$ cat config.mk
export PLATFORM = ihp-sg13g2
export DESIGN_NAME = serial_word_deserializer_flat
export DESIGN_NICKNAME = d
export VERILOG_FILES = /design/src/rtl/serial_word_deserializer_pkg.sv /design/src/rtl/serial_word_deserializer_if.sv /design/src/rtl/serial_word_deserializer_shift.sv /design/src/rtl/serial_word_deserializer.sv /design/src/flat_wrapper.sv
export SDC_FILE = /design/constraint.sdc
export NUM_CORES = 1
export LEC_CHECK = 0
export BUFFER_PORTS_ARGS = -buffer_cell sg13g2_buf_2
export CAP_MARGIN = 10
export CORE_AREA = 18 18 81 84
export CTS_CLUSTER_DIAMETER = 200
export CTS_CLUSTER_SIZE = 6
export DETAILED_ROUTE_END_ITERATION = 7
export DIE_AREA = 0 0 99 102
export GPL_TIMING_DRIVEN = 0
export PLACE_DENSITY = 0.7
export RECOVER_POWER = 25
export SYNTH_ARGS = -nofsm -noshare
export SYNTH_HDL_FRONTEND = slang
export SYNTH_SLANG_ARGS = --single-unit
$ cat constraint.sdc
create_clock -name clk -period 1 [get_ports clk]
set_input_delay 0.1 -clock clk [delete_from_list [all_inputs] [get_ports clk]]
set_output_delay 0.1 -clock clk [all_outputs]
set_load 0.03 [all_outputs]
$ cat src/rtl/serial_word_deserializer_pkg.sv
// Shared types and constants for the serial word deserializer.
package deser_pkg;

  typedef enum logic [1:0] {
    S_IDLE,
    S_SHIFT,
    S_PARITY
  } deser_state_t;

  localparam logic START_BIT = 1'b1;
  localparam int   DEF_WIDTH = 8;

endpackage

$ cat src/rtl/serial_word_deserializer_if.sv
// Serial-in / word-out handshake bundle. Optional parity_err under DESER_PARITY_EN.
interface serial_word_deserializer_if
  import deser_pkg::*;
#(
  parameter int WIDTH = DEF_WIDTH
);
  logic             bit_in;
  logic             bit_en;
  logic             out_ready;
  logic [WIDTH-1:0] word_out;
  logic             word_valid;
  logic             overrun;
  logic             busy;
`ifdef DESER_PARITY_EN
  logic             parity_err;
`endif

  modport master (
    output bit_in, bit_en, out_ready,
`ifdef DESER_PARITY_EN
    input  parity_err,
`endif
    input  word_out, word_valid, overrun, busy
  );

  modport slave (
    input  bit_in, bit_en, out_ready,
`ifdef DESER_PARITY_EN
    output parity_err,
`endif
    output word_out, word_valid, overrun, busy
  );

endinterface

$ cat src/rtl/serial_word_deserializer_shift.sv
// Plain MSB-first shift register with asynchronous clear.
module serial_shift_reg #(
  parameter int WIDTH = 8
) (
  input  logic             clk,
  input  logic             rst_n,
  input  logic             shift_en,
  input  logic             bit_in,
  output logic [WIDTH-1:0] q
);

  logic [WIDTH-1:0] q_q;

  always_ff @(posedge clk or negedge rst_n) begin
    if (!rst_n) begin
      q_q <= '0;
    end else if (shift_en) begin
      q_q <= {q_q[WIDTH-2:0], bit_in};
    end
  end

  assign q = q_q;

endmodule

$ cat src/rtl/serial_word_deserializer.sv
// Frame assembler: start bit, WIDTH data bits MSB-first, optional even parity
// bit when DESER_PARITY_EN is defined; words leave over a valid/ready register.
module serial_word_deserializer
  import deser_pkg::*;
#(
  parameter int WIDTH = DEF_WIDTH
) (
  input logic                 clk,
  input logic                 rst_n,
  serial_word_deserializer_if.slave bus
);

  localparam int CNT_W = $clog2(WIDTH + 1);

  deser_state_t     state_q;
  logic [CNT_W-1:0] count_q;
  logic [WIDTH-1:0] shift_q;
  logic [WIDTH-1:0] shift_next;
  logic [WIDTH-1:0] word_d;
  logic [WIDTH-1:0] word_out_q;
  logic             word_valid_q;
  logic             overrun_q;
  logic             commit_d;
  logic             shift_en;
  logic             last_bit;
`ifdef DESER_PARITY_EN
  logic             perr_d;
  logic             perr_q;
`else
  // Without a parity stage the oldest bit falls off in the commit cycle.
  logic             unused_msb;
  assign unused_msb = shift_q[WIDTH-1];
`endif

  assign shift_en   = bus.bit_en && (state_q == S_SHIFT);
  assign shift_next = {shift_q[WIDTH-2:0], bus.bit_in};
  assign last_bit   = (count_q == CNT_W'(WIDTH - 1));

  serial_shift_reg #(.WIDTH(WIDTH)) u_shift (
    .clk      (clk),
    .rst_n    (rst_n),
    .shift_en (shift_en),
    .bit_in   (bus.bit_in),
    .q        (shift_q)
  );

  always_comb begin
    commit_d = 1'b0;
    word_d   = shift_next;
`ifdef DESER_PARITY_EN
    perr_d   = 1'b0;
    if (bus.bit_en && state_q == S_PARITY) begin
      commit_d = 1'b1;
      word_d   = shift_q;
      perr_d   = ^{shift_q, bus.bit_in};
    end
`else
    if (bus.bit_en && state_q == S_SHIFT && last_bit) begin
      commit_d = 1'b1;
    end
`endif
  end

  always_ff @(posedge clk or negedge rst_n) begin
    if (!rst_n) begin
      state_q      <= S_IDLE;
      count_q      <= '0;
      word_out_q   <= '0;
      word_valid_q <= 1'b0;
      overrun_q    <= 1'b0;
`ifdef DESER_PARITY_EN
      perr_q       <= 1'b0;
`endif
    end else begin
      if (bus.bit_en) begin
        case (state_q)
          S_IDLE: begin
            if (bus.bit_in == START_BIT) begin
              state_q <= S_SHIFT;
              count_q <= '0;
            end
          end
          S_SHIFT: begin
            count_q <= count_q + CNT_W'(1);
            if (last_bit) begin
`ifdef DESER_PARITY_EN
              state_q <= S_PARITY;
`else
              state_q <= S_IDLE;
`endif
            end
          end
          default: state_q <= S_IDLE;
        endcase
      end

      // A full, unaccepted output register drops the new word and flags it.
      if (commit_d) begin
        if (!word_valid_q || bus.out_ready) begin
          word_out_q   <= word_d;
          word_valid_q <= 1'b1;
`ifdef DESER_PARITY_EN
          perr_q       <= perr_d;
`endif
        end else begin
          overrun_q    <= 1'b1;
        end
      end else if (word_valid_q && bus.out_ready) begin
        word_valid_q <= 1'b0;
      end
    end
  end

  assign bus.word_out   = word_out_q;
  assign bus.word_valid = word_valid_q;
  assign bus.overrun    = overrun_q;
  assign bus.busy       = (state_q != S_IDLE);
`ifdef DESER_PARITY_EN
  assign bus.parity_err = perr_q;
`endif

endmodule
$ cat src/flat_wrapper.sv
// flat-port wrapper written by rule: the top's interface ports become plain ports
module serial_word_deserializer_flat import deser_pkg::*;
#(
  parameter int WIDTH = DEF_WIDTH
)
  (clk, rst_n, bus_bit_in, bus_bit_en, bus_out_ready, bus_word_out, bus_word_valid, bus_overrun, bus_busy);
  serial_word_deserializer_if #(.WIDTH(WIDTH)) bus_i ();
  input logic clk;
  input logic rst_n;
  input wire logic [$bits(bus_i.bit_in)-1:0] bus_bit_in;
  input wire logic [$bits(bus_i.bit_en)-1:0] bus_bit_en;
  input wire logic [$bits(bus_i.out_ready)-1:0] bus_out_ready;
  output wire logic [$bits(bus_i.word_out)-1:0] bus_word_out;
  output wire logic [$bits(bus_i.word_valid)-1:0] bus_word_valid;
  output wire logic [$bits(bus_i.overrun)-1:0] bus_overrun;
  output wire logic [$bits(bus_i.busy)-1:0] bus_busy;
  assign bus_i.bit_in = bus_bit_in;
  assign bus_i.bit_en = bus_bit_en;
  assign bus_i.out_ready = bus_out_ready;
  assign bus_word_out = bus_i.word_out;
  assign bus_word_valid = bus_i.word_valid;
  assign bus_overrun = bus_i.overrun;
  assign bus_busy = bus_i.busy;
  serial_word_deserializer #(.WIDTH(WIDTH)) u_core (.clk(clk), .rst_n(rst_n), .bus(bus_i));
endmodule
### Yosys cells after proc, flatten, opt, wreduce, memory -nomap -nowiden

Index checks and enable logic that the tools add are counted.

* bits in registers: 23
* input bits: 5
* output and inout port bits: 11
* word-level logic and storage cells: 36

* $add $sub $neg: 1
* equal/unequal tests: 5
* muxes and demuxes: 9
* bitwise logic cells: 1
* reductions and logical operators: 14

Operator list (number)
* $pmux 4 s2: 1
* $reduce_and 2->1: 3
* $reduce_and 3->1: 2
* $reduce_bool 2->1: 3
* $add 4x1->4 const B: 1
* $eq 4x3->1 const B: 1
* $mux 1: 4
* $mux 2: 2
* $mux 4: 1
* $ne 2x2->1 const B: 2
* $pmux 2 s2: 1
* $logic_and 1x1->1: 3
* $eq 2x1->1 const B: 1
* $logic_not 2->1: 1
* $ne 2x1->1 const B: 1
* $logic_not 1->1: 1
* $logic_or 1x1->1: 1
* $not 1->1: 1

### Logic depth before layout (Yosys ltp)

Gate-level depths: netlist of the first run.

* depth in word-level cells: 6
* mapped depth: 4
* gate-level depth less buffers: 3

### By module

From an unflattened synthesis of the first run, not the netlist that was laid out.

* cells, all modules: 67
* area, all modules: 1725.5 um2

Modules (own cells, without submodules)
* serial_word_deserializer: instances 1, cells each 50, area an instance 1143.0 um2, sequential area each 734.8 um2
* serial_shift_reg: instances 1, cells each 17, area an instance 582.4 um2, sequential area each 391.9 um2

### Least setup slack after synthesis of the first run

OpenSTA, ideal clock, no wires.

* path type: reg-to-reg
* start: reg u_core.state_q[0]
* end: reg u_core.word_out_q[0] (netlist: u_core.bus.word_out[0])
* setup time: 0.122 ns
* arrival time: 1.055 ns
* data required time: 0.878 ns
* slack: -0.177 ns
* stages on the path, launching flop included: 5
* path buffers: 1
* period minus slack after synthesis: 1.177 ns
* path through: dfrbpq_1 nand2_2 buf_8 nor4_2 mux2_1

* longest elaborated chain between the ends: 5

RTL lines
* start: declaration: RTL line serial_word_deserializer.sv:15 `deser_state_t state_q;`
* start signal: assignment: RTL line serial_word_deserializer.sv:66 `state_q <= S_IDLE;`
* start signal: assignment: RTL line serial_word_deserializer.sv:79 `state_q <= S_SHIFT;`
* start signal: assignment: RTL line serial_word_deserializer.sv:89 `state_q <= S_IDLE;`
* $eq 2x1->1: RTL line serial_word_deserializer.sv:58 `if (bus.bit_en && state_q == S_SHIFT && last_bit) begin`
* $logic_and 1x1->1 (2 in a row): RTL line serial_word_deserializer.sv:58
* $mux 1: RTL line serial_word_deserializer.sv:58
* $reduce_and 2->1 (no line)
* end signal: assignment: RTL line serial_word_deserializer.sv:100 `word_out_q <= word_d;`
* end: declaration: RTL line serial_word_deserializer.sv:20 `logic [WIDTH-1:0] word_out_q;`

Every way passes these cells.
A chain may end at the register's enable or synchronous reset.

### Final worst setup path of the first run

* start: reg u_core.count_q[1]
* end: reg u_core.word_out_q[0] (netlist: u_core.bus.word_out[0])

* longest elaborated chain between the ends: 4

RTL lines
* start: declaration: RTL line serial_word_deserializer.sv:16 `logic [CNT_W-1:0] count_q;`
* start signal: assignment: RTL line serial_word_deserializer.sv:84 `count_q <= count_q + CNT_W'(1);`
* $eq 4x3->1: RTL line serial_word_deserializer.sv:37 `assign last_bit = (count_q == CNT_W'(WIDTH - 1));`
* $logic_and 1x1->1: RTL line serial_word_deserializer.sv:58
* $mux 1: RTL line serial_word_deserializer.sv:58
* $reduce_and 2->1 (no line)

Every way passes these cells.

==> results of run 1 <==
-- path summary, 6_finish.rpt --
path | cells past startpoint | slack [ns] | from | end
max | 4 | 0.04 | u_core.count_q[1]$_DFFE_PN0P_ | u_core.bus.word_out[0]$_DFFE_PN0P_
min | 3 | 0.12 | bus_bit_in | u_core.state_q[0]$_DFFE_PN0P_
max reg2reg | 4 | 0.04 | u_core.count_q[1]$_DFFE_PN0P_ | u_core.bus.word_out[0]$_DFFE_PN0P_
min reg2reg | 1 | 0.29 | u_core.bus.overrun$_DFFE_PN0P_ | u_core.bus.overrun$_DFFE_PN0P_
max in group asynchronous | 3 | 0.51 | rst_n | u_core.u_shift.q[0]$_DFFE_PN0P_
min in group asynchronous | 2 | 0.17 | rst_n | u_core.count_q[3]$_DFFE_PN0P_
-- repair_timing --
item | 4_1_cts | 5_1_grt
setup buffers | 2 | 7
hold buffers | 0 | 0
resized for setup | 0 | 1
gates cloned | 0 | 0
pin swaps | 1 | 2
endpoints found under the setup margin | 8 | 7
-- final cells by class --
type	instances	area (µm²)
Fill cell	229	2043
Sequential cell	22	1085
Multi-Input combinational cell	39	533.4
Timing Repair Buffer	29	255.8
Clock buffer	6	52.62
Buffer	1	23.59
Clock inverter	2	10.89
Inverter	1	5.443
-- flip-flops by register name, summed over array words and instances, names as in the netlist --
name / count
u_core.bus.word_out: 8
u_core.bus.word_valid: 1
u_core.u_shift.q: 7
u_core.bus.overrun: 1
u_core.count_q: 4
u_core.state_q: 1
-- kinds of logic (layout without fill, tap and decap cells) --
kind of cell / count (synthesis) / after routing
compound gates: 8 / 8
simple gates: 15 / 15
flops: 22 / 22
buf+inv: 2 / 39
mux: 16 / 16
-- power by group --
part	total (mW)	internal, mW	switching (mW)
Sequential	1.86	1.71	0.156
Combinational	0.808	0.434	0.373
Clock	0.299	0.117	0.181
-- per-stage QoR --
stage	hold slack (ns)	power, mW
floorplan	0.1970	2.384
global placement	0.2730	2.596
detailed placement	0.2781	2.637
CTS	0.1111	2.935
global route	0.1179	3.126
finish	0.1199	2.968
-- layer usage --
layer / vias to the layer above / global-route usage (%) / part of all wire, %
Metal1: 313 / - / -
Metal2: 266 / 8.839 / 50
Metal3: 20 / 6.094 / 46
Metal4: 0 / 0 / 4.4
Metal5: - / 0 / 0
-- worst max-delay path, delay by kind of cell, from the launching register on --
family / cells / cell delay (ns)
AND/OR/NAND/NOR: 2 / 0.34
buffers and inverters: 1 / 0.14
flip-flops: 1 / 0.21
multiplexers: 1 / 0.16
-- placed cells by master (no fill, tap or decap), drive strengths merged --
cell type / count
nor4: 1
mux2: 16
and2: 2
buf: 36
nor2b: 1
inv: 3
nor2: 1
nand2: 3
dfrbpq: 22
or2: 1
nand3b: 1
o21ai: 3
a22oi: 1
nand3: 2
a21o: 2
nand2b: 2
a21oi: 2
nor3: 1
==> results by stage, run 1 <==
Run status:
- The run finished with clean final reports.

Synth:
- Dividing the synthesized area by the synthesized cell count gives approximately 26 µm².
- The cell area after synthesis is 0.001640 mm².
- For this run, the number of Yosys warnings is 1.
- Yosys attributes the largest share of cell area to sg13g2_dfrbpq_1 66%, sg13g2_mux2_1 10%, sg13g2_mux2_2 8.5%, sg13g2_o21ai_1 1.7%, sg13g2_a21o_1 1.5%.
- The number of different library cells used by synthesis comes to 20.
- The area fraction in compound gates after synthesis is 4.976%.
- sg13g2_dfrbpq_1 is the most common cell in the netlist.
- After Yosys synthesis, and, or, nand and nor cells account for 9.071% of the synthesized area.
- The synthesis-stage register bit count is 22.
- The leading register cell type out of synthesis is sg13g2_dfrbpq_1.
- The fraction of post-synthesis cell area in the top cell type by area is between 60% and 70%.
- The number of nets produced by synthesis is 68.
- After synthesis, the most frequently instantiated cells are 22 x sg13g2_dfrbpq_1, 9 x sg13g2_mux2_1, 7 x sg13g2_mux2_2, 3 x sg13g2_o21ai_1.
- The cell count after synthesis came out at between 60 and 70.
- The post-synthesis share of cell area spent on xor and xnor gates is 0%.
- The mux share of post-synthesis cell area is 18.47%.
- Of all cell types, the one taking the most synthesized area is sg13g2_dfrbpq_1.
- The main combinational cell family by area after synthesis is multiplexers.
- For this run, the register share of the synthesized area comes to between 60% and 70%.

Timing:
- Setup violations remaining at the end of the flow were counted as 0.
- Summed over all failing endpoints, the final setup total negative slack is 0 ns.
- The max-fanout violation count is 0.
- For the final database, setup skew stands at 0.007592 ns.
- The number of hold violations in the final report was 0.
- For this run, the top clock speed supported by timing is 1037 MHz.
- Headroom to the max-slew limit came out at 90.11%.
- Setup repair after global routing could not meet its margin everywhere.
- At the pin with the least slew margin, the transition time is 0.2481 ns.
- Counting I/O delays and the setup requirement, the final critical path takes 0.9643 ns.
- The final critical path takes up 96.43% of the cycle.
- The final max-slew violation count is 0.
- The worst path setup slack after routing is approximately 0.036 ns.

GRT:
- The remaining global-route overflow is 0.
- The maximum number of pins on one net before global-route repair is 9.
- The number of global-route vias before repair is 627.
- The wire length of the first global-routing pass is 3.880 mm.
- For this run, the total global-route usage over all layers was measured as approximately 3.7%.
- The number of antenna violations at the first check in global routing is 0.

Placement:
- The total of buffers placed on input and output ports is 15.
- In this run the cell area measured after placement is 0.001818 mm².
- The detailed-placement wirelength estimate is 1.796 mm.
- Counting tap cells, the placed design contains a total of 83 instances.
- OpenSTA, run right after detailed placement, puts the worst setup slack at -0.2668 ns.
- At the end of routability-driven placement, the weighted congestion stood at 0.4745.

Floorplanning:
- The chip height is 102 µm.
- The site row count is 17.
- The count of pins on the block boundary is 16.
- The floorplan die width is 99 µm.
- The full die area is between 0.01 and 0.015 mm².
- The total area inside the core boundary comes to about 0.0040 mm².
- The initial standard-cell utilization of the core is 40.90%.
- During tapcell insertion the tool placed 0 well taps.

Route:
- The Metal4 wire length is between 100 and 150 µm.
- Before antenna repair, the detailed router went through 4 iterations.
- The post-route antenna net violation count is 0.
- Summing over every cut layer, the via total after detailed routing is 599.
- After detailed routing, the number of vias per cell comes to about 6.0.
- The wire length per cell after detailed routing is 25.27 µm.
- Summed over all layers, the routed wires come to 2.527 mm.
- The routed design uses 1.163 mm of Metal3 wire.
- For this run, design rule violations remaining after detail routing come to 0.
- The count of routing violations after the opening detailed-route iteration is just over 50.
- After detailed routing, the wire length on Metal2 is approximately 1.3 mm.

Clock tree:
- The clock reaches the later pin of the worst-skew pair after 0.19 ns.
- TritonCTS created 5 clock buffers.
- Clock tree synthesis found a total of 22 sinks.
- In this run the number of H-tree levels came out at 2.
- In this run the deepest clock path goes through 2 buffers.
- The clock transition time at the flip-flop clock pins of the worst setup and hold paths is approximately 0.07 ns.
- The TritonCTS clock tree is built.
- The root buffer selected by CTS is sg13g2_buf_2.

Final layout:
- The antenna diode count is 0.
- The post-layout utilization of the core is approximately half.
- The finished layout cell area is about 0.0020 mm².
- The number of nets in the finished design is roughly 100.
- The count of cells in the finished layout, fillers not included, comes to 100.
- The area growth from synthesis to layout is 19.91%.
- Of the cells placed in the final design, the portion with a size suffix greater than 1 is 36.00%.

Worst setup path:
- The worst setup path is launched from a flip-flop.
- The worst endpoint data arrival time is 1.05 ns.
- The cell with the largest stage delay on the worst path is sg13g2_dfrbpq_2.
- The largest single stage delay on the critical path is 0.21 ns.
- The nature of the critical path endpoint is a flip-flop.
- The largest driver fanout on the critical path is 3.
- STA puts the critical path data required time at 1.08 ns.
- The critical path class is flip-flop to flip-flop.
- The signal on the critical path passes through nand3_1, nor4_2, buf_2, mux2_1.

Job:
- The number of max-capacitance violations reported is 0.

Power and ir drop:
- The total power divided by cell area is 1509 mW/mm².
- Summed over all cells, the static leakage comes to 139.7 nW.
- The worst-case IR drop observed on VDD is 8.021 mV.

Hold path:
- The min-delay analysis places its worst path in the category input port to flip-flop.
(Power assumes the default switching activity.)
==> run 2, diff against run 1 <==
--- a/config.mk
+++ b/config.mk
@@ -13,8 +13,9 @@
 export DETAILED_ROUTE_END_ITERATION = 7
 export DIE_AREA = 0 0 99 102
 export GPL_TIMING_DRIVEN = 0
-export PLACE_DENSITY = 0.7
+export PLACE_DENSITY = 0.72
 export RECOVER_POWER = 25
 export SYNTH_ARGS = -nofsm -noshare
 export SYNTH_HDL_FRONTEND = slang
+export SYNTH_HIERARCHICAL = 1
 export SYNTH_SLANG_ARGS = --single-unit
==> run 2 against run 1 <==
Global-route usage up 0.094 points. Die area unchanged. Sequential power is essentially flat. Worst hold slack got worse by 0.0017 ns. Area after synthesis is 1.1% higher. Combinational power shrank 6.4%. Power is 1.5% lower. Non-clock buffer count decreased by 4. Utilization decreased by 0.45 points. Clock-buffer cell count stayed put. First-iteration DRC count decreased by 39%. Routed wire length decreased by 5.0%. Largest power group unchanged.
==> results by stage, run 2 <==
Route:
- The routed design uses 974 µm of Metal3 wire.
- Dividing the detail-routed wire length by the instance count gives 24.50 µm.
- The average via count per standard cell is 5.878.
- The routed wire length is 2.401 mm.
- The Metal2 wire length is 1.419 mm.
- The post-route antenna net violation count is 0.
- The length of the first detailed-routing pass in iterations is 3.
- The total DRC errors in the routed layout is 0.
- The routed design uses 6 µm of Metal4 wire.
- The routed layout has 576 vias.
- The count of routing violations after the opening detailed-route iteration is 31.

Placement:
- The congestion estimate from routability-driven global placement came to between 0.4 and 0.5.
- The post-detailed-placement cell area is roughly 0.0018 mm².
- The detailed-placement wirelength estimate is 1.683 mm.
- After detailed placement, the design holds a cell count of 84.
- The total of buffers placed on input and output ports is 15.
- The placement-stage worst setup slack is -0.2421 ns.

Timing:
- The number of hold violations in the final report was 0.
- Based on the critical path, the design can be clocked at up to 1080 MHz.
- Hold timing on the final database bottoms out at a slack of 0.1182 ns.
- The transition time of the tightest slew-check pin is 0.2392 ns.
- The clock arrives with 0.004423 ns of skew.
- The post-layout minimum cycle time is approximately 0.9 ns.
- The worst path setup slack after routing is approximately 0.074 ns.
- Setup violations remaining at the end of the flow were counted as 0.
- The max-fanout violation count is 0.
- Summed over all failing endpoints, the final setup total negative slack is 0 ns.
- Setup repair after global routing left no endpoint under its margin.
- The final max-slew violation count was 0.
- In this run the tightest slew margin relative to its limit is 90.46%.
- The ratio of final minimum period to clock period is 92.58%.

Floorplanning:
- During tapcell insertion the tool placed 0 well taps.
- The count of pins on the block boundary is 16.
- The initial standard-cell utilization of the core is 41.36%.
- The full die area is 0.01010 mm².
- The floorplan die width is 99 µm.
- The floorplan core area is 0.004010 mm².
- The site row count is 17.
- The die is 102 µm tall.

Clock tree:
- CTS saw 22 sinks.
- The clock transition time at the flip-flop clock pins of the worst setup and hold paths is ~0.070 ns.
- The maximum buffer depth of the clock tree is 2.
- In this run the clock root is driven by a sg13g2_buf_2.
- The number of clock buffers added by TritonCTS is 5.
- The depth of the CTS H-tree is 2.
- TritonCTS built the clock tree.
- The clock reaches the later pin of the worst-skew pair after ~0.2 ns.

Worst setup path:
- Data arrives at the worst endpoint at 1.01 ns.
- The worst reg2reg path depth is 4.
- The maximum cell stage delay along the critical path is between 0.2 and 0.25 ns.
- The number of buffers and inverters on the critical path is 1.
- Broken down by cell family, the worst path's largest delay share belongs to simple AND/OR/NAND/NOR gates.
- The type of element launching the critical path is a flip-flop.
- In this run the number of cells on the critical path is 4.
- The worst setup path is captured at a flip-flop.
- The largest driver fanout on the critical path is 4.
- The data required time of the worst path is 1.09 ns.
- Walking the worst path, the cells encountered are nand3_1, nor4_2, buf_2, mux2_1.
- For this design, the slowest cell found on the critical path is sg13g2_dfrbpq_2.
- The critical path class is flip-flop to flip-flop.

Hold path:
- The worst hold-check path type is input port to flip-flop.
- The depth of the worst hold-timing path is 2.

Final layout:
- The antenna diode count is 0.
- The number of flip-flops in the largest register is 8.
- In the final layout, the share of cells above drive strength 1 is 31.63%.
- The number of nets in the finished design is 102.
- The most common cell after layout, fill and taps aside is sg13g2_buf_2.
- The layout has about 220 filler cells.
- The layout overhead on the synthesized area is 17.51%.
- The post-layout utilization of the core is approximately half.
- The post-layout instance count excluding filler cells is between 90 and 100.
- After routing the design area is between 0.0015 and 0.002 mm².
- The library cells used most frequently in the layout, excluding fill and tap cells, are 22 x sg13g2_buf_2, 18 x sg13g2_dfrbpq_1, 16 x sg13g2_mux2_1, 9 x sg13g2_buf_1.

GRT:
- Global routing consumed, over all layers together, 3.765% of the routing resources.
- The number of global-route vias before repair is roughly 600.
- The number of antenna violations at the first check in global routing is 0.
- Global routing finished with a remaining overflow of 0.
- The first global-routing pass estimated 3.880 mm of wire.
- The maximum number of pins on one net before global-route repair is 9.

Synth:
- After synthesis the cells add up to approximately 0.0017 mm².
- The average instance in the mapped netlist occupies between 20 and 30 µm².
- Counting every net in the synthesized netlist gives 70.
- Synthesis produced a netlist whose cell count is 65.
- The count of yosys warnings during synthesis is 5.

Power and ir drop:
- The static leakage power is 142.0 nW.
- The maximum VDD drop is 4.815 mV.
- The total power after layout is 2.923 mW.
- Power spread over the standard cell area amounts to 1500 mW/mm².

Run status:
- The flow ran to the end, and the final reports show no timing, DRC or antenna violations.

Job:
- The number of max-capacitance violations reported is 0.
run 2: changes by cell type in the layout (fill, tap and decap cells not counted), sizes merged:
cell | before | now
a21o | 2 | 1
buf | 36 | 32
inv | 3 | 5
o21ai | 3 | 4
nand3 | 2 | 1
and2 | 2 | 1
a21oi | 2 | 1
nand2 | 3 | 6
nand3b | 1 | 0
mux2 | 16 | 17
run 2: worst reg2reg max path, delay by kind of cell, from the launching register on:
kind	cells	stage delay (ns)
flip-flops	1	0.22
multiplexers	1	0.17
AND/OR/NAND/NOR	2	0.28
buffers and inverters	1	0.15
run 2: cell type report:
class | count | area, µm² | area share [%]
Sequential cell | 22 | 1085 | 55.68
Clock buffer | 6 | 52.62 | 2.700
Timing Repair Buffer | 25 | 212.3 | 10.89
Clock inverter | 2 | 10.89 | 0.5587
Multi-Input combinational cell | 39 | 526.2 | 27.00
Buffer | 1 | 45.36 | 2.328
Inverter | 3 | 16.33 | 0.8380
run 2: worst paths after layout:
path | from | end | slack, ns
min reg2reg | u_core/bus.overrun$_DFFE_PN0P_ | u_core/bus.overrun$_DFFE_PN0P_ | 0.29
max in group asynchronous | rst_n | u_core/bus.word_out[3]$_DFFE_PN0P_ | 0.52
max | u_core/count_q[1]$_DFFE_PN0P_ | u_core/bus.word_out[5]$_DFFE_PN0P_ | 0.07
max reg2reg | u_core/count_q[1]$_DFFE_PN0P_ | u_core/bus.word_out[5]$_DFFE_PN0P_ | 0.07
min | bus_bit_in | u_core/u_shift/q[0]$_DFFE_PN0P_ | 0.12
min in group asynchronous | rst_n | u_core/u_shift/q[6]$_DFFE_PN0P_ | 0.17
run 2: routing by layer:
layer / vias to the layer above / track usage, % / part of all wire (%)
Metal2: 265 / 10.01 / 59
Metal1: 309 / - / -
Metal5: - / 0 / 0
Metal3: 2 / 5.500 / 41
Metal4: 0 / 0 / 0.25
run 2: repair_timing:
action                     4_1_cts  5_1_grt
setup buffers                    2        4
setup endpoints to repair        8        9
resized for setup                0        2
hold buffers                     0        0
pin swaps                        1        1
run 2: power by group:
part	switching [mW]	total (mW)	internal, mW
Sequential	0.153	1.86	1.71
Combinational	0.360	0.756	0.395
Clock	0.190	0.308	0.117
Total	0.704	2.92	2.22
==> run 3, diff against run 2 <==
--- a/config.mk
+++ b/config.mk
@@ -5,6 +5,7 @@
 export SDC_FILE = /design/constraint.sdc
 export NUM_CORES = 1
 export LEC_CHECK = 0
+export ABC_AREA = 1
 export BUFFER_PORTS_ARGS = -buffer_cell sg13g2_buf_2
 export CAP_MARGIN = 10
 export CORE_AREA = 18 18 81 84
@@ -13,7 +14,7 @@
 export DETAILED_ROUTE_END_ITERATION = 7
 export DIE_AREA = 0 0 99 102
 export GPL_TIMING_DRIVEN = 0
-export PLACE_DENSITY = 0.72
+export PLACE_DENSITY = 0.77
 export RECOVER_POWER = 25
 export SYNTH_ARGS = -nofsm -noshare
 export SYNTH_HDL_FRONTEND = slang
==> run 3 against run 2 <==
Final area grew 5.3%. Clock skew rose by 0.00095 ns. Critical path type unchanged. Clock power down 6.5%. Synthesized cell count grew 58%. Sequential power decreased by 7%.
==> results by stage, run 3 <==
Floorplanning:
- The site row count is 17.
- The die is 99 µm wide.
- The floorplan core area is roughly 0.0040 mm².
- Measured along the y axis, the die boundary spans about 100 µm.
- The full die area is 0.01010 mm².
- The count of pins on the block boundary is 16.
- For this configuration, the core starts out at a cell density of a little under half.
- The flow inserted 0 tap cells.

Route:
- The first routing iteration left just under 80 violations.
- The count of nets left with antenna violations once routing finished came out at 0.
- The total DRC errors in the routed layout is 0.
- The wire length per cell after detailed routing is 21.66 µm.
- The routed layout has 722 vias.
- The average via count per standard cell is 5.511.
- Summed over all layers, the routed wires come to 2.838 mm.
- The length of the first detailed-routing pass in iterations is 4.

Placement:
- Once placement completed, the tool counted placed cells totaling between 100 and 150.
- The congestion estimate from routability-driven global placement came to 0.4514.
- Detailed placement ended at an HPWL of between 2 and 2.5 mm.
- The total of buffers placed on input and output ports is 15.

Power and ir drop:
- The worst-case IR drop observed on VDD is 6.938 mV.
- The relative contribution of the clock network to total power is 11.0%.
- The sequential power share is 65.9%.
- Power spread over the standard cell area amounts to ~1300 mW/mm².
- Combinational cells account for 23.0% of the total power.
- The analysis attributes to net switching a power of 684.8 µW.
- Summed over all cells, the static leakage comes to 133.1 nW.
- Internal power comes to 1.933 mW.
- In this run switching power makes up 26.16% of total power.

Synth:
- The cell count after synthesis came out at 103.
- The cell area after synthesis is roughly 0.0018 mm².
- During synthesis, Yosys emitted a total of 5 warnings.
- The number of nets produced by synthesis is 108.
- The mean instance size in the synthesized netlist is 17.62 µm².

GRT:
- The first global-routing pass estimated roughly 4.5 mm of wire.
- The Metal3 routing resource usage after global routing is 5.314%.
- The maximum number of pins on one net before global-route repair is 9.
- The remaining global-route overflow is 0.
- In the global route stage, Metal2 resource usage came out at between 10% and 20%.
- The number of antenna violations at the first check in global routing is 0.
- The number of global-route vias before repair is a little over 700.
- The most heavily used metal layer in global routing is Metal2.
- The overall fraction of global-route tracks in use is 4.349%.
- Global routing consumed, on the Metal4 layer, 0% of the routing resources.

Clock tree:
- The depth of the CTS H-tree is 2.
- The clock reaches the later pin of the worst-skew pair after about 0.19 ns.
- The clock transition time at the flip-flop clock pins of the worst setup and hold paths is 0.07 ns.
- The root buffer selected by CTS is sg13g2_buf_2.
- The number of buffers created by CTS is 5.
- In this run, post-CTS hold repair placed 0 buffers.
- The clock sink count is 22.
- Counting along the longest clock path gives a buffer depth of 2.
- TritonCTS built the clock tree.

Timing:
- The upper clock frequency limit is 1099 MHz.
- After routing, the total negative slack on setup checks comes to 0 ns.
- The worst path needs 0.9098 ns of the cycle, external delays included.
- After layout, the worst path uses about nine tenths of the clock period.
- Setup repair after global routing left no endpoint under its margin.
- Setup violations remaining at the end of the flow were counted as 0.
- The number of hold violations in the final report is 0.
- The worst clock skew on the final layout is 0.005369 ns.
- The max-fanout violation count is 0.
- Measured against its own limit, the worst slew margin works out to 90.55%.
- The final max-slew violation count is 0.
- For the pin with the worst max-slew slack, the measured transition is between 0.2 and 0.25 ns.

Worst setup path:
- The worst endpoint data arrival time is 0.98 ns.
- The critical path class is flip-flop to flip-flop.
- The largest driver fanout on the critical path is 8.
- The nature of the critical path endpoint is a flip-flop.
- The worst setup path is launched from a flip-flop.
- The data required time of the worst path is 1.07 ns.

Final layout:
- The library cell used most frequently in the layout, excluding fill and tap cells, is sg13g2_nand2_1.
- At the end of the flow, the number of nets in the layout was 136.
- Of the cells placed in the final design, the portion with a size suffix greater than 1 is a little under a third.
- The register with the most flip-flops in the layout has 8 of them.
- Leaving out fill and tap cells, the most frequent cells in the layout are 32 x sg13g2_nand2_1, 22 x sg13g2_buf_2, 22 x sg13g2_dfrbpq_1, 14 x sg13g2_nand2_2, 13 x sg13g2_nand3_1.
- Excluding fillers, the count of instances in the completed layout stands at between 100 and 150.
- The number of filler cells placed in the layout is between 200 and 250.
- Relative to the synthesized area, the layout overhead comes to 13.10%.
- The repair_antennas step left the layout with diodes totalling 0.

Hold path:
- The worst hold path belongs to the class input port to flip-flop.

Run status:
- The run finished with clean final reports.

Job:
- The number of max-capacitance violations reported is 0.
==> run 3: final cells by class <==
cell class                      instances  area (µm²)  share of cell area [%]
Timing Repair Buffer                   21       181.4                   8.842
Multi-Input combinational cell         70       600.6                   29.27
Inverter                                8       74.39                   3.625
Buffer                                  3       61.69                   3.006
Clock inverter                          2       10.89                  0.5305
Sequential cell                        22        1078                   52.52
Clock buffer                            5       45.36                   2.210
==> run 3: layer usage <==
metal	share of wire, %	routed length (µm)
Metal2	61	1730
Metal3	36	1033
Metal4	2.6	75
Metal5	0	0
==> run 3: timing repair <==
action,4_1_cts,5_1_grt
setup buffers,0,1
resized for setup,0,1
endpoints found under the setup margin,0,7
==> run 3: final timing paths <==
path	slack [ns]	startpoint	endpoint	cells after the start
max	0.09	u_core/count_q[0]$_DFFE_PN0P_	u_core/bus.overrun$_DFFE_PN0P_	5
min	0.10	bus_bit_in	u_core/u_shift/q[0]$_DFFE_PN0P_	3
max reg2reg	0.09	u_core/count_q[0]$_DFFE_PN0P_	u_core/bus.overrun$_DFFE_PN0P_	5
min reg2reg	0.30	u_core/bus.word_out[1]$_DFFE_PN0P_	u_core/bus.word_out[1]$_DFFE_PN0P_	2
max in group asynchronous	0.39	rst_n	u_core/bus.word_out[0]$_DFFE_PN0P_	3
min in group asynchronous	0.30	rst_n	u_core/count_q[2]$_DFFE_PN0P_	2
==> run 3: stage by stage <==
step | util, % | cell area [µm²] | worst slack, ns | power, mW | hold slack [ns]
2_1_floorplan | - | 1814 | 0.1557 | 2.142 | 0.1970
3_3_place_gp | 48.64 | 1950 | 0.1712 | 2.309 | 0.2729
5_1_grt | 51.18 | 2052 | 0.006628 | 2.747 | 0.08783
3_5_place_dp | 49.55 | 1987 | 0.04088 | 2.355 | 0.2793
6_report | 51.18 | 2052 | 0.09023 | 2.618 | 0.1031
4_1_cts | 50.95 | 2043 | 0.01733 | 2.632 | 0.09020
==> run 3: worst max-delay path: stages (launching register included) <==
cell and delay, ns:
sg13g2_dfrbpq_1 0.24, sg13g2_nand3_1 0.13, sg13g2_nor2_2 0.12, sg13g2_buf_2 0.15, sg13g2_inv_2 0.05, sg13g2_o21ai_1 0.09
==> run 3: power by group through the flow <==
stage / Clock [mW] / Combinational (mW) / Sequential [mW]
finish: 0.288 / 0.603 / 1.73
global route: 0.334 / 0.658 / 1.76
CTS: 0.297 / 0.605 / 1.73
detailed placement: 0 / 0.603 / 1.75
global placement: 0 / 0.577 / 1.73
floorplan: 0 / 0.312 / 1.83
